--- src/rtl/hamming_seq_ctrl.sv ---
// Run sequencer for two Hamming(11,7) words: capture, encode, inject, check, correct, report.
// Start comes from a debounced active-low button; statistics counters saturate.
module hamming_seq_ctrl #(
   parameter int SYNC_STAGES = 2,
   parameter int CNT_W       = 8
) (
   input  logic             clk,
   input  logic             rst_n,
   input  logic             start_n,
   input  logic [13:0]      sw,
   input  logic [3:0]       err_pos0,
   input  logic [3:0]       err_pos1,
   output logic             busy,
   output logic             done,
   output logic [13:0]      data_out,
   output logic [3:0]       syn0,
   output logic [3:0]       syn1,
   output logic [1:0]       corrected,
   output logic [1:0]       uncorr,
   output logic             match,
   output logic [CNT_W-1:0] run_cnt,
   output logic [CNT_W-1:0] fix_cnt,
   output logic [CNT_W-1:0] fail_cnt
);

   typedef enum logic [2:0] {
      S_IDLE, S_LOAD, S_ENCODE, S_INJECT, S_CHECK, S_CORRECT, S_DONE
   } state_t;

   state_t                 state_q, state_d;
   logic [SYNC_STAGES-1:0] sync_q, sync_d;
   logic                   prev_q, prev_d;
   logic                   match_q, match_d;
   logic [CNT_W-1:0]       run_q, run_d, fix_q, fix_d, fail_q, fail_d;
   logic                   start_det;

   logic [1:0][3:0] err_pos_w;
   logic [1:0][6:0] dat_w;
   logic [1:0][6:0] dout_w;
   logic [1:0][6:0] dout_nx;
   logic [1:0][3:0] syn_w;
   logic [1:0]      corr_w, corr_nx, unc_w;

   assign err_pos_w = {err_pos1, err_pos0};

   // Data d0..d6 sit at positions 3,5,6,7,9,10,11; position p is bit p-1.
   function automatic logic [10:0] hm_encode(input logic [6:0] d);
      logic [10:0] c;
      c     = '0;
      c[2]  = d[0];
      c[4]  = d[1];
      c[5]  = d[2];
      c[6]  = d[3];
      c[8]  = d[4];
      c[9]  = d[5];
      c[10] = d[6];
      c[0]  = d[0] ^ d[1] ^ d[3] ^ d[4] ^ d[6];
      c[1]  = d[0] ^ d[2] ^ d[3] ^ d[5] ^ d[6];
      c[3]  = d[1] ^ d[2] ^ d[3];
      c[7]  = d[4] ^ d[5] ^ d[6];
      return c;
   endfunction

   function automatic logic [3:0] hm_syndrome(input logic [10:0] c);
      logic [3:0] s;
      s = '0;
      for (int i = 0; i < 11; i++) begin
         if (c[i]) s = s ^ 4'(i + 1);
      end
      return s;
   endfunction

   function automatic logic [6:0] hm_extract(input logic [10:0] c);
      return {c[10], c[9], c[8], c[6], c[5], c[4], c[2]};
   endfunction

   function automatic logic [CNT_W-1:0] sat_inc(input logic [CNT_W-1:0] v);
      return (&v) ? v : v + 1'b1;
   endfunction

   genvar gi;
   generate
      for (gi = 0; gi < 2; gi++) begin : g_word
         logic [6:0]  dat_q, dat_d;
         logic [3:0]  pos_q, pos_d;
         logic [10:0] cw_q, cw_d;
         logic [3:0]  syn_q, syn_d;
         logic [6:0]  dout_q, dout_d;
         logic        corr_q, corr_d, unc_q, unc_d;
         logic [10:0] fixed;

         always_comb begin
            dat_d  = dat_q;
            pos_d  = pos_q;
            cw_d   = cw_q;
            syn_d  = syn_q;
            dout_d = dout_q;
            corr_d = corr_q;
            unc_d  = unc_q;
            fixed  = cw_q;
            case (state_q)
               S_LOAD: begin
                  dat_d = sw[7*gi +: 7];
                  pos_d = err_pos_w[gi];
               end
               S_ENCODE: cw_d = hm_encode(dat_q);
               S_INJECT: begin
                  for (int i = 0; i < 11; i++) begin
                     if (pos_q == 4'(i + 1)) cw_d[i] = ~cw_q[i];
                  end
               end
               S_CHECK: syn_d = hm_syndrome(cw_q);
               S_CORRECT: begin
                  for (int i = 0; i < 11; i++) begin
                     if (syn_q == 4'(i + 1)) fixed[i] = ~cw_q[i];
                  end
                  corr_d = (syn_q != 4'd0) && (syn_q <= 4'd11);
                  unc_d  = (syn_q >= 4'd12);
                  dout_d = hm_extract(fixed);
               end
               default: ;
            endcase
         end

         always_ff @(posedge clk or negedge rst_n) begin
            if (!rst_n) begin
               dat_q  <= '0;
               pos_q  <= '0;
               cw_q   <= '0;
               syn_q  <= '0;
               dout_q <= '0;
               corr_q <= 1'b0;
               unc_q  <= 1'b0;
            end else begin
               dat_q  <= dat_d;
               pos_q  <= pos_d;
               cw_q   <= cw_d;
               syn_q  <= syn_d;
               dout_q <= dout_d;
               corr_q <= corr_d;
               unc_q  <= unc_d;
            end
         end

         assign dat_w[gi]   = dat_q;
         assign dout_w[gi]  = dout_q;
         assign dout_nx[gi] = dout_d;
         assign syn_w[gi]   = syn_q;
         assign corr_w[gi]  = corr_q;
         assign corr_nx[gi] = corr_d;
         assign unc_w[gi]   = unc_q;
      end
   endgenerate

   assign start_det = prev_q & ~sync_q[SYNC_STAGES-1];

   always_comb begin
      state_d = state_q;
      sync_d  = {sync_q[SYNC_STAGES-2:0], start_n};
      prev_d  = sync_q[SYNC_STAGES-1];
      match_d = match_q;
      run_d   = run_q;
      fix_d   = fix_q;
      fail_d  = fail_q;
      case (state_q)
         S_IDLE:    if (start_det) state_d = S_LOAD;
         S_LOAD:    state_d = S_ENCODE;
         S_ENCODE:  state_d = S_INJECT;
         S_INJECT:  state_d = S_CHECK;
         S_CHECK:   state_d = S_CORRECT;
         S_CORRECT: begin
            state_d = S_DONE;
            match_d = ({dout_nx[1], dout_nx[0]} == {dat_w[1], dat_w[0]});
            // Counters are bumped on entry to DONE so they are current while done pulses.
            run_d   = sat_inc(run_q);
            if (|corr_nx) fix_d = sat_inc(fix_q);
            if (!match_d) fail_d = sat_inc(fail_q);
         end
         S_DONE:    state_d = start_det ? S_LOAD : S_IDLE;
         default:   state_d = S_IDLE;
      endcase
   end

   always_ff @(posedge clk or negedge rst_n) begin
      if (!rst_n) begin
         state_q <= S_IDLE;
         sync_q  <= '1;
         prev_q  <= 1'b1;
         match_q <= 1'b0;
         run_q   <= '0;
         fix_q   <= '0;
         fail_q  <= '0;
      end else begin
         state_q <= state_d;
         sync_q  <= sync_d;
         prev_q  <= prev_d;
         match_q <= match_d;
         run_q   <= run_d;
         fix_q   <= fix_d;
         fail_q  <= fail_d;
      end
   end

   assign busy      = (state_q != S_IDLE) && (state_q != S_DONE);
   assign done      = (state_q == S_DONE);
   assign data_out  = {dout_w[1], dout_w[0]};
   assign syn0      = syn_w[0];
   assign syn1      = syn_w[1];
   assign corrected = corr_w;
   assign uncorr    = unc_w;
   assign match     = match_q;
   assign run_cnt   = run_q;
   assign fix_cnt   = fix_q;
   assign fail_cnt  = fail_q;

endmodule

--- config.mk ---
export PLATFORM = asap7
export DESIGN_NAME = hamming_seq_ctrl
export DESIGN_NICKNAME = d
export VERILOG_FILES = /design/src/rtl/hamming_seq_ctrl.sv
export SDC_FILE = /design/constraint.sdc
export NUM_CORES = 1
export LEC_CHECK = 0
export ABC_AREA = 1
export BUFFER_PORTS_ARGS = -buffer_cell BUFx2_ASAP7_75t_R
export CAP_MARGIN = 20
export CORE_MARGIN = 1
export CORE_UTILIZATION = 45
export CORNER = BC
export CTS_CLUSTER_SIZE = 12
export DETAILED_ROUTE_END_ITERATION = 12
export PLACE_DENSITY_LB_ADDON = 0.08
export SKIP_CTS_REPAIR_TIMING = 1
export SLEW_MARGIN = 25
export SYNTH_ARGS = -nofsm -noshare
export SYNTH_HDL_FRONTEND = slang
export SYNTH_SLANG_ARGS = --single-unit
--- constraint.sdc ---
# times in ps, capacitances in fF
create_clock -name clk -period 312 [get_ports clk]
set_input_delay 31.2 -clock clk [delete_from_list [all_inputs] [get_ports clk]]
set_output_delay 31.2 -clock clk [all_outputs]
set_load 2 [all_outputs]
### Word-level counts from Yosys, hierarchy flattened

Index checks and enable logic that the tools add are counted.

| word-level totals | value |
|---|---|
| bits in latches | 0 |
| bits of input ports | 25 |
| flip-flop bits (word level) | 101 |
| output and inout port bits | 53 |
| bits in read-only memories | 0 |
| memories | 0 |
| RAM bits | 0 |

| operators by class | value |
|---|---|
| shift-type cells | 0 |
| $lt $le $gt $ge | 4 |
| equality and inequality tests | 67 |
| multiplexer cells | 87 |
| bitwise gates (word level) | 72 |
| divide/modulo/power cells | 0 |
| $add $sub $neg | 3 |
| multipliers | 0 |
| reduce and logical (&&, ||, !) cells | 37 |

Operator list:

| kind | number |
|---|---|
| two-way mux 4 bit | 28 |
| equality test 4 x 3 -> 1 bit (second input constant) | 14 |
| equality test 4 bit (second input constant) | 14 |
| inequality test 2 bit (second input constant) | 23 |
| AND reduction 2 bit | 23 |
| one-hot mux 11 bit (2 select lines) | 2 |
| two-way mux 1 bit | 41 |
| inverter 1 bit | 33 |
| two-way mux 3 bit | 9 |
| adder 8 x 1 -> 8 bit (second input constant) | 3 |
| equality test 4 x 2 -> 1 bit (second input constant) | 6 |
| AND reduction 8 bit | 3 |
| bitwise XOR 1 bit | 24 |
| one-hot mux 3 bit (7 select lines) | 1 |
| inverter 2 bit | 10 |
| equality test 14 bit | 1 |
| two-way mux 7 bit | 2 |
| inverter 3 bit | 4 |
| equality test 3 bit (second input constant) | 3 |
| equality test 4 x 1 -> 1 bit (second input constant) | 2 |
| greater-or-equal comparator 4 bit (second input constant) | 2 |
| less-or-equal comparator 4 bit (second input constant) | 2 |
| two-way mux 2 bit | 4 |
| nonzero test 4 bit | 2 |
| 10 further kinds | 14 |

### Logic depth before layout (Yosys ltp)

Gate-level depths: netlist of the first run.

| depth | value |
|---|---|
| depth in word-level cells | 31 |
| mapped depth | 15 |

### Worst setup path after synthesis of the first run

No wires, ideal clock.

| path | value |
|---|---|
| path kind | reg-to-reg |
| from | register state_q[2] |
| to | register fail_q[0] (netlist: fail_cnt[0]) |
| arrival time | 238.8 ps |
| path slack | 58.5 ps |
| cell stages (with the launch flop) | 13 |
| required time | 297.3 ps |
| period minus slack after synthesis | 253.5 ps |
| path through | DFFASRHQNx1 > INVx2 > AND3x4 > BUFx12f > BUFx4f > NOR2x1 > OAI21x1 > NAND2x1 > NAND2x1 > NOR2x1 > NAND2x2 > OAI21x1 > XOR2x2 |

| between the ends | value |
|---|---|
| cells in the longest elaborated chain, start to end | 5 |
| elaborated cells between the ends (all ways) | 6 |
| those cells by class | eq/ne: 2; mux: 2; bitwise: 1; reduce/logical: 1 |

RTL lines:

| element | line | RTL |
|---|---|---|
| from (decl) | 30 | `state_t state_q, state_d;` |
| from (signal assigned) | 194 | `state_q <= state_d;` |
| equality test 3 bit * | 101, 165 |  |
| two-way mux 7 bit | 101 | `case (state_q)` |
| equality test 14 bit | 173 | `match_d = ({dout_nx[1], dout_nx[0]} == {dat_w[1], dat_w[0]});` |
| inverter 1 bit (no source line) | -- |  |
| AND reduction 3 bit (no source line) * | -- |  |
| to (signal assigned) | 200 | `fail_q <= fail_d;` |
| to (decl) | 34 | `logic [CNT_W-1:0] run_q, run_d, fix_q, fix_d, fail_q, fail_d;` |

Every way passes the cells marked *; elsewhere a longest branch is shown, timed or not.
A chain may end at the register's enable or synchronous reset.

### Final worst setup path of the first run

| path | value |
|---|---|
| from | register state_q[2] |
| to | register fix_q[5] (netlist: fix_cnt[5]) |

| between the ends | value |
|---|---|
| cells in the longest elaborated chain, start to end | 4 |
| elaborated cells between the ends (all ways) | 5 |
| those cells by class | eq/ne: 1; mux: 2; reduce/logical: 2 |

RTL lines:

| element | line | RTL |
|---|---|---|
| equality test 3 bit * | 101, 165 |  |
| two-way mux 1 bit | 101 |  |
| OR reduction 2 bit | 176 | `if (\|corr_nx) fix_d = sat_inc(fix_q);` |
| AND reduction 3 bit (no source line) * | -- |  |
| to (signal assigned) | 199 | `fix_q <= fix_d;` |
| to (decl) | 34 |  |

Marks and branches as above.

==> results of run 1 <==
[how the worst min path moves through the flow]
stage                              startpoint                             end  slack (ps)
after floorplan                         rst_n                prev_q$_DFF_PN1_           5
after global placement    sync_q[0]$_DFF_PN1_             sync_q[1]$_DFF_PN1_          31
after detailed placement  sync_q[0]$_DFF_PN1_             sync_q[1]$_DFF_PN1_          32
after CTS                             start_n             sync_q[0]$_DFF_PN1_         -25
after global routing                    sw[4]  g_word[0].dat_q[4]$_DFFE_PN0P_        0.08
final                                   sw[5]  g_word[0].dat_q[5]$_DFFE_PN0P_           3
[state kept, by name (all words and copies together), names as in the netlist]
name / flops
fail_cnt: 8
fix_cnt: 8
g_word.corr_q: 2
g_word.cw_q: 22
g_word.dat_q: 14
g_word.dout_q: 14
g_word.pos_q: 8
g_word.unc_q: 2
match: 1
prev_q: 1
run_cnt: 8
state_q: 3
syn0: 4
syn1: 4
sync_q: 2
[synth_stat cells (2+ instances only)]
| master | number |
|---|---|
| BUFx4f | 2 |
| OR4x1 | 3 |
| DFFASRHQNx1 | 101 |
| XNOR2x2 | 9 |
| OA21x2 | 54 |
| BUFx12f | 3 |
| AO21x1 | 54 |
| OAI21x1 | 72 |
| NOR2x1 | 86 |
| NOR3x1 | 9 |
| BUFx2 | 40 |
| INVx2 | 10 |
| NAND2x1 | 94 |
| AOI21x1 | 45 |
| AND3x1 | 25 |
| NAND2x2 | 3 |
| AOI22x1 | 4 |
| INVx1 | 109 |
| NAND3x1 | 24 |
| BUFx3 | 8 |
| XOR2x2 | 53 |
| BUFx6f | 2 |
| AND2x2 | 14 |
| NOR2x2 | 7 |
[worst max-delay path, cell delays in order (launching register included)]
cell         delay (ps)
DFFASRHQNx1          56
INVx2                20
AND3x4               39
INVx8                24
AO21x1               27
NOR2x1               15
NOR2x1               20
NOR2x2               17
NAND2x1              12
NOR2x1               10
XOR2x2               24
[final cells by class]
type,instances,area [um^2]
multi-input cells,565,62.0
inverters,122,5.67
well taps,114,3.32
flip-flops and latches,101,38.3
repair buffers,124,9.35
tie cells,101,4.42
clock inverters,3,0.292
clock buffers,13,1.68
fillers,1376,116
[through the flow]
step | area [um^2] | setup WS (ps) | utilization (%) | instances
final | 125 | 21.9 | 51.9 | 1143
after global routing | 125 | 12.2 | 51.9 | 1143
after CTS | 122 | 23.9 | 50.8 | 1109
after detailed placement | 121 | 29.7 | 50.0 | 1093
after global placement | 121 | 31.9 | 50.0 | 1093
after floorplan | 115 | 58.5 | - | 944
[per-layer routing]
layer | global-route usage (%) | up-vias | part of all wire, %
M1 | - | 2924 | -
M2 | 22.4 | 4075 | 47
M3 | 15.4 | 281 | 46
M4 | 1.62 | 37 | 6.1
M5 | 1.82 | 0 | 1.5
M6 | 0 | 0 | 0
M7 | 0 | - | 0
[cells by family (layout without fill, tap and decap cells)]
logic type                after synthesis  count (layout)  synth area share [%]
other                                   1             101                0.0394
AOI/OAI and AO/OA                     232             232                  22.4
DFF                                   101             101                  34.5
buffers and inverters                 177             262                  9.56
xor gates and xnor gates               63              63                  9.13
and+or+nand+nor                       270             270                  24.4
[power groups by stage]
stage / clock, mW / sequential, mW / combinational, mW
after floorplan: 0 / 0.928 / 2.49
after global placement: 0 / 1.10 / 2.56
after detailed placement: 0 / 1.10 / 2.57
after CTS: 0.321 / 1.09 / 2.57
after global routing: 0.335 / 1.11 / 2.69
final: 0.316 / 1.09 / 2.57
==> impl_metrics.toml, run 1 <==
[final_layout]
syn_to_final_growth_pct = 12.7
layout_common_cells = "111 x BUFx2, 109 x INVx1, 101 x DFFASRHQNx1, 101 x TIEHIx1, 94 x NAND2x1"
num_antenna_cells = 0
drive_above_1_share_pct = 28.9
finalNetCount = 1049
final_common_cell = "BUFx2"

[critical_path]
critical_path_class = "reg -> reg"
required_ps = 349
worstPathMaxFanout = 31
critPathCaptureType = "flip-flop"
start_kind = "flip-flop"
crit_end = "fix_cnt[5]$_DFFE_PN0P_"
r2r-end = "fix_cnt[5]$_DFFE_PN0P_"
reg2reg_from = "state_q[2]$_DFFE_PN0P_"
arrival_ps = 327
rrSetupSlack_ps = 22
cp-startpoint = "state_q[2]$_DFFE_PN0P_"
reg2regPathDepth = 10

[detailed_routing]
vias_per_cell = 6.40
wl_m3_um = 984
wl_m4_um = 130
ant_nets = 0
vias = 7317
m2_length_um = 999
route.detailed.drc = 0
first_iter_violations = 89
wirelength_um = 2150
wl_per_cell_um = 1.88
first_pass_iters = 4

[floorplanning]
die_h_um = 17.7
num_io_pins = 78
core_um2 = 241
dieArea_um2 = 313
initial_core_util_pct = 46.0
std_cell_rows = 57
die_w_um = 17.7

[global_route]
first_global_vias = 6508
grt_use_total_pct = 8.41
grt_max_degree = 48
grt_pass1_wl_um = 3420
gr-total-overflow = 0

[yosys]
yosysUniqueCellTypes = 37
synth_top_area_share_pct = 34.5
syn_area_um2 = 111
yosysTopAreaCell = "DFFASRHQNx1"
ys.flop_type = "DFFASRHQNx1"
yosysSeqAreaShare_pct = 34.5
synthCells = 844
ys_ff_latch = 101
synth_warnings = 1
ys_async_sr_fraction_pct = 100
ys_top_cells_by_area = "DFFASRHQNx1 35%, XOR2x2 7.7%, OAI21x1 7.6%, NAND2x1 7.4%, NOR2x1 6.8%"
avgSynthCellArea_um2 = 0.131

[min_path]
min_path_cells = 3
hp-class = "in -> reg"

[power_and_ir_drop]
peakVddDrop_mv = 6.94
pwr-share-seq_pct = 27.4
internal-power_mw = 2.14
power.switching_mw = 1.82
power_mw = 3.97
combPwrFrac_pct = 64.7
power.density_nw_per_um2 = 31700
clkPwrFrac_pct = 8.0
leakage_nw = 64.7
switching_share_pct = 46.0

[timing]
max_freq_mhz = 3450
rsz0062_at_grt = "false"
fin_tns_setup_ps = 0
tightest_slew_ps = 132
maxSlewViolCount = 0
min_period_over_period_pct = 93.0
finalSetupViolations = 0
period_minus_slack_ps = 290
hold_viol = 0
fin_hold_ws_ps = 2.88
finClkSkew_ps = 5.14
max_slew_margin_pct = 58.8

[clock_network]
clock-sinks = 101
insertion_delay_ps = 52
numCtsBuffers = 9
cts_root_buf = "BUFx4"
cts_tree = "built"
clk_path_buf_depth = 2
path_clk_slew_ps = 25
htree_levels = 3

[run]
drv_cap = 0

[placement]
gp_congestion = 0.535
port_buffers = 77
dp_hpwl_um = 1690

[status]
status = "finished, final reports clean"
(Power assumes the default switching activity.)
==> run 2: changes to the inputs <==
--- a/config.mk
+++ b/config.mk
@@ -6,10 +6,13 @@
 export NUM_CORES = 1
 export LEC_CHECK = 0
 export ABC_AREA = 1
+export ABC_CLOCK_PERIOD_IN_PS = 312
 export BUFFER_PORTS_ARGS = -buffer_cell BUFx2_ASAP7_75t_R
 export CAP_MARGIN = 20
+export CELL_PAD_IN_SITES_DETAIL_PLACEMENT = 0
+export CELL_PAD_IN_SITES_GLOBAL_PLACEMENT = 2
 export CORE_MARGIN = 1
-export CORE_UTILIZATION = 45
+export CORE_UTILIZATION = 40
 export CORNER = BC
 export CTS_CLUSTER_SIZE = 12
 export DETAILED_ROUTE_END_ITERATION = 12
==> run 2 against run 1 <==
  * Register-to-register slack worse by 4 ps
  * Total power is 0.54% lower
  * Sequential power hardly changed
  * Sequential share of layout area is 0.086 points lower
  * Sequential cell count stayed put
  * Critical path depth is 1 higher
==> impl_metrics.toml, run 2 (same netlist as run 1, synthesis figures left out) <==
[status]
status = "finished, final reports clean"

[placement]
gp_congestion = 0.552
dpl_cell_area_um2 = 121
pre_cts_slack_ps = 24.5
dp_hpwl_um = 1780
post-place-cells = 1102
port_buffers = 77

[global_route]
grt_max_degree = 45
gr-total-overflow = 0
first_global_vias = 6520
grt_pass1_wl_um = 3530
grt_use_total_pct = 8.06

[power_and_ir_drop]
switching_share_pct = 46.4
peakVddDrop_mv = 7.33
combPwrFrac_pct = 65.1
leakage_nw = 64.8
internal-power_mw = 2.11
pwr-share-seq_pct = 27.6
power.density_nw_per_um2 = 31500
power_mw = 3.95
clkPwrFrac_pct = 7.3
power.switching_mw = 1.83

[final_layout]
num_antenna_cells = 0
syn_to_final_growth_pct = 13.0
final_common_cell = "BUFx2"
regArea_um2 = 38.3
fillCellCount = 1499
final_util_pct = 45.9
reg.largest.list = "g_word.cw_q: 22 flops, g_word.dat_q: 14 flops, g_word.dout_q: 14 flops"
multiInputGateArea_um2 = 62.0
drive_above_1_share_pct = 29.1
final_area_um2 = 125
finalNetCount = 1053
layout_common_cells = "115 x BUFx2, 109 x INVx1, 101 x DFFASRHQNx1, 101 x TIEHIx1, 94 x NAND2x1"
largest_reg_flops = 22
stdcell_count = 1155
largest-register = "g_word.cw_q"

[timing]
max_freq_mhz = 3400
max_slew_margin_pct = 63.6
layout_setup_ws_ps = 17.9
finalSetupViolations = 0
finClkSkew_ps = 5.93
maxSlewViolCount = 0
period_minus_slack_ps = 294
min_period_over_period_pct = 94.3
fin_tns_setup_ps = 0
hold_viol = 0
rsz0062_at_grt = "false"
fin_hold_ws_ps = 3.69
tightest_slew_ps = 117

[critical_path]
reg2regPathDepth = 11
arrival_ps = 331
critical_path_class = "reg -> reg"
critPathCaptureType = "flip-flop"
start_kind = "flip-flop"
reg2reg_from = "state_q[2]$_DFFE_PN0P_"
rrSetupSlack_ps = 18
r2r-end = "fail_cnt[6]$_DFFE_PN0P_"
required_ps = 349
worstPathMaxFanout = 31

[clock_network]
clock-sinks = 101
path_clk_slew_ps = 23
htree_levels = 3
numCtsBuffers = 9
cts_root_buf = "BUFx4"
insertion_delay_ps = 53
cts_tree = "built"
clk_path_buf_depth = 2

[floorplanning]
die_w_um = 18.6
std_cell_rows = 61
initial_core_util_pct = 40.6
core_um2 = 273
dieArea_um2 = 348
num_io_pins = 78
die_h_um = 18.6

[detailed_routing]
vias = 7391
ant_nets = 0
wl_per_cell_um = 1.95
route.detailed.drc = 0
vias_per_cell = 6.40
first_pass_iters = 3
first_iter_violations = 147
wirelength_um = 2250

[min_path]
hold_start = "sw[12]"
hold-path-endpoint = "g_word[1].dat_q[5]$_DFFE_PN0P_"
min_path_cells = 3
hp-class = "in -> reg"

[run]
drv_cap = 0
## run 2: cell count changes in the layout (fill, tap and decap cells not counted)
cell    change
BUFx2       +4
INVx4       -1
INVx3       +1
BUFx8       -1
BUFx12      -1
INVx5       +1
BUFx6f      +1
## run 2: per-layer routing
layer  global-route usage (%)  vias to the layer above  wire length, um  share of wire, %
M5                       1.38                        0               33               1.5
M4                       1.88                       40              125               5.6
M2                       21.0                     4157             1040                46
M1                          -                     2931                -                 -
M7                          0                        -                0                 0
M3                       15.2                      263             1050                47
M6                          0                        0                0                 0
## run 2: worst max path at each step
stage	slack, ps	depth (start not counted)	start	to
floorplan	58	12	state_q[2]$_DFFE_PN0P_	fail_cnt[0]$_DFFE_PN0P_
global placement	26	11	state_q[2]$_DFFE_PN0P_	fail_cnt[6]$_DFFE_PN0P_
detailed placement	24	11	state_q[2]$_DFFE_PN0P_	fail_cnt[6]$_DFFE_PN0P_
CTS	21	11	state_q[2]$_DFFE_PN0P_	fail_cnt[6]$_DFFE_PN0P_
global route	6	11	state_q[2]$_DFFE_PN0P_	fail_cnt[6]$_DFFE_PN0P_
finish	18	11	state_q[2]$_DFFE_PN0P_	fail_cnt[6]$_DFFE_PN0P_
## run 2: power groups by stage
stage	clock (mW)	sequential (mW)	combinational [mW]
after floorplan	0	0.928	2.49
after global placement	0	1.11	2.58
after detailed placement	0	1.11	2.57
after CTS	0.296	1.09	2.58
after global routing	0.309	1.11	2.70
final	0.288	1.09	2.57
## run 2: worst max-delay path, stage by stage (launching register included)
cell	delay [ps]
DFFASRHQNx1	55
INVx2	19
AND3x4	35
INVx8	26
AOI21x1	27
OAI21x1	11
NAND2x1	12
NOR2x1	12
NAND2x1	15
NOR2x2	15
AOI21x1	18
XOR2x1	17
## run 2: area by class of cell
class	count	area share (%)
clock inverter	4	0.303
clock buffer	12	1.07
timing repair buffer	128	7.75
multi-input combinational	565	49.4
sequential	101	30.6
tie	101	3.53
inverter	122	4.53
tap	122	2.84
==> run 3: changes to the inputs <==
--- a/config.mk
+++ b/config.mk
@@ -16,7 +16,7 @@
 export CORNER = BC
 export CTS_CLUSTER_SIZE = 12
 export DETAILED_ROUTE_END_ITERATION = 12
-export PLACE_DENSITY_LB_ADDON = 0.08
+export PLACE_DENSITY = 0.79
 export SKIP_CTS_REPAIR_TIMING = 1
 export SLEW_MARGIN = 25
 export SYNTH_ARGS = -nofsm -noshare
==> constraint.sdc (replaced) <==
# times in ps, capacitances in fF
create_clock -name clk -period 312 [get_ports clk]
set_input_delay 62.4 -clock clk [delete_from_list [all_inputs] [get_ports clk]]
set_output_delay 62.4 -clock clk [all_outputs]
set_load 2 [all_outputs]
==> run 3 against run 2 <==
  * Core utilization is 0.83 points lower
  * Total power hardly changed
  * First-iteration DRC count is 11% lower
  * Clock power is 3% higher
  * Worst setup slack better by 4.0 ps
  * Critical endpoint unchanged
  * Largest cell class unchanged
==> impl_metrics.toml, run 3 (same netlist as run 1, synthesis figures left out) <==
[final_layout]
finalNetCount = 1015
reg.largest.list = "g_word.cw_q: 22 flops, g_word.dat_q: 14 flops, g_word.dout_q: 14 flops"
layout_common_cells = "109 x INVx1, 101 x DFFASRHQNx1, 101 x TIEHIx1"
largest_reg_flops = 22
final_common_cell = "INVx1"
drive_above_1_share_pct = 26.4
syn_to_final_growth_pct = 11.0
largest-register = "g_word.cw_q"
multiInputGateArea_um2 = 62.0
final_area_um2 = 123
num_antenna_cells = 0
regArea_um2 = 38.3
fillCellCount = 1524

[timing]
max_slew_margin_pct = 63.7
finalSetupViolations = 0
rsz0062_at_grt = "false"
fin_hold_ws_ps = 6.89
min_period_over_period_pct = 93.0
max_freq_mhz = 3450
fin_tns_setup_ps = 0
hold_viol = 0
tightest_slew_ps = 116
period_minus_slack_ps = 290
maxSlewViolCount = 0
layout_setup_ws_ps = 21.9
finClkSkew_ps = 5.82

[floorplanning]
die_h_um = 18.6
die_w_um = 18.6
core_um2 = 273
num_io_pins = 78
initial_core_util_pct = 40.6
std_cell_rows = 61
dieArea_um2 = 348

[global_route]
grt_max_degree = 45
grt_pass1_wl_um = 3470
grt_use_total_pct = 7.90
first_global_vias = 6521
gr-total-overflow = 0

[critical_path]
cpPeakStageDelay_ps = 55
reg2regPathDepth = 12
required_ps = 350
path_cells = "INVx2, AND3x4, BUFx6f, NOR2x1, INVx1, AOI21x1, NOR2x1, NOR2x1, NAND2x1, NOR2x2, AOI21x1, XOR2x1"
worstPathMaxFanout = 19
arrival_ps = 328
rrSetupSlack_ps = 22
reg2reg_from = "state_q[2]$_DFFE_PN0P_"
path_common_cell = "NOR2x1"
crit_slowest_cell = "DFFASRHQNx1"
critical_path_class = "reg -> reg"
r2r-end = "fail_cnt[6]$_DFFE_PN0P_"
start_kind = "flip-flop"
critPathCaptureType = "flip-flop"

[power_and_ir_drop]
leakage_nw = 63.1
peakVddDrop_mv = 6.86
power.density_nw_per_um2 = 32100
power_mw = 3.95

[detailed_routing]
vias = 7240
first_iter_violations = 131
ant_nets = 0
wirelength_um = 2200
first_pass_iters = 4
vias_per_cell = 6.48
wl_per_cell_um = 1.97
route.detailed.drc = 0

[placement]
gp_congestion = 0.548
dp_hpwl_um = 1760
pre_cts_slack_ps = 26.4
dpl_cell_area_um2 = 121
port_buffers = 77

[clock_network]
clk_path_buf_depth = 2
numCtsBuffers = 9
htree_levels = 3
insertion_delay_ps = 53
path_clk_slew_ps = 24
clock-sinks = 101
cts_tree = "built"
cts_root_buf = "BUFx4"

[min_path]
min_path_cells = 1
hold_start = "start_n"
hp-class = "in -> reg"
hold-path-endpoint = "sync_q[0]$_DFF_PN1_"

[status]
status = "finished, final reports clean"

[run]
drv_cap = 0
-- run 3: changes by cell type in the layout (fill, tap and decap cells not counted), sizes merged --
cell / before / now
INV: 126 / 125
BUF: 140 / 101
CKINVDC: 0 / 2
-- run 3: worst max-delay path: cells and delay by family (launching register included) --
family                    cells  cell delay [ps]
and+or+nand+nor               6              108
buffers and inverters         3               59
DFF                           1               55
AOI/OAI and AO/OA             2               26
xor gates and xnor gates      1               17
-- run 3: metrics by stage --
stage / utilization [%] / std cells
2_1_floorplan: - / 944
3_3_place_gp: 44.3 / 1101
3_5_place_dp: 44.3 / 1101
4_1_cts: 45.1 / 1117
5_1_grt: 45.1 / 1117
6_report: 45.1 / 1117
-- run 3: final cells by class --
class | instances | area share, %
Tap cell | 122 | 2.89
Tie cell | 101 | 3.59
Sequential cell | 101 | 31.1
Clock buffer | 11 | 1.03
Timing Repair Buffer | 90 | 5.68
Clock inverter | 5 | 0.746
Inverter | 122 | 4.61
Multi-Input combinational cell | 565 | 50.3
-- run 3: layer usage --
layer / global-route usage (%) / vias up / routed length, um
M7: 0 / - / 0
M5: 1.69 / 0 / 41
M4: 1.61 / 41 / 128
M2: 21.0 / 4093 / 1030
M6: 0 / 0 / 0
M3: 14.6 / 251 / 1010
M1: - / 2855 / -
-- run 3: where the power goes --
part           switching, mW  internal, mW  leakage [nW]
registers              0.325         0.763          11.8
clock network          0.185         0.112          1.38
logic                   1.33          1.23          49.9
total                   1.84          2.11          63.1
-- run 3: worst max-delay path by stage --
stage	from	to	slack (ps)	cells after the start
detailed placement	state_q[2]$_DFFE_PN0P_	fail_cnt[6]$_DFFE_PN0P_	26	12
CTS	state_q[2]$_DFFE_PN0P_	fail_cnt[6]$_DFFE_PN0P_	22	12
global route	state_q[2]$_DFFE_PN0P_	fail_cnt[6]$_DFFE_PN0P_	10	12
floorplan	state_q[2]$_DFFE_PN0P_	fail_cnt[0]$_DFFE_PN0P_	58	12
finish	state_q[2]$_DFFE_PN0P_	fail_cnt[6]$_DFFE_PN0P_	22	12
global placement	state_q[2]$_DFFE_PN0P_	fail_cnt[6]$_DFFE_PN0P_	28	12
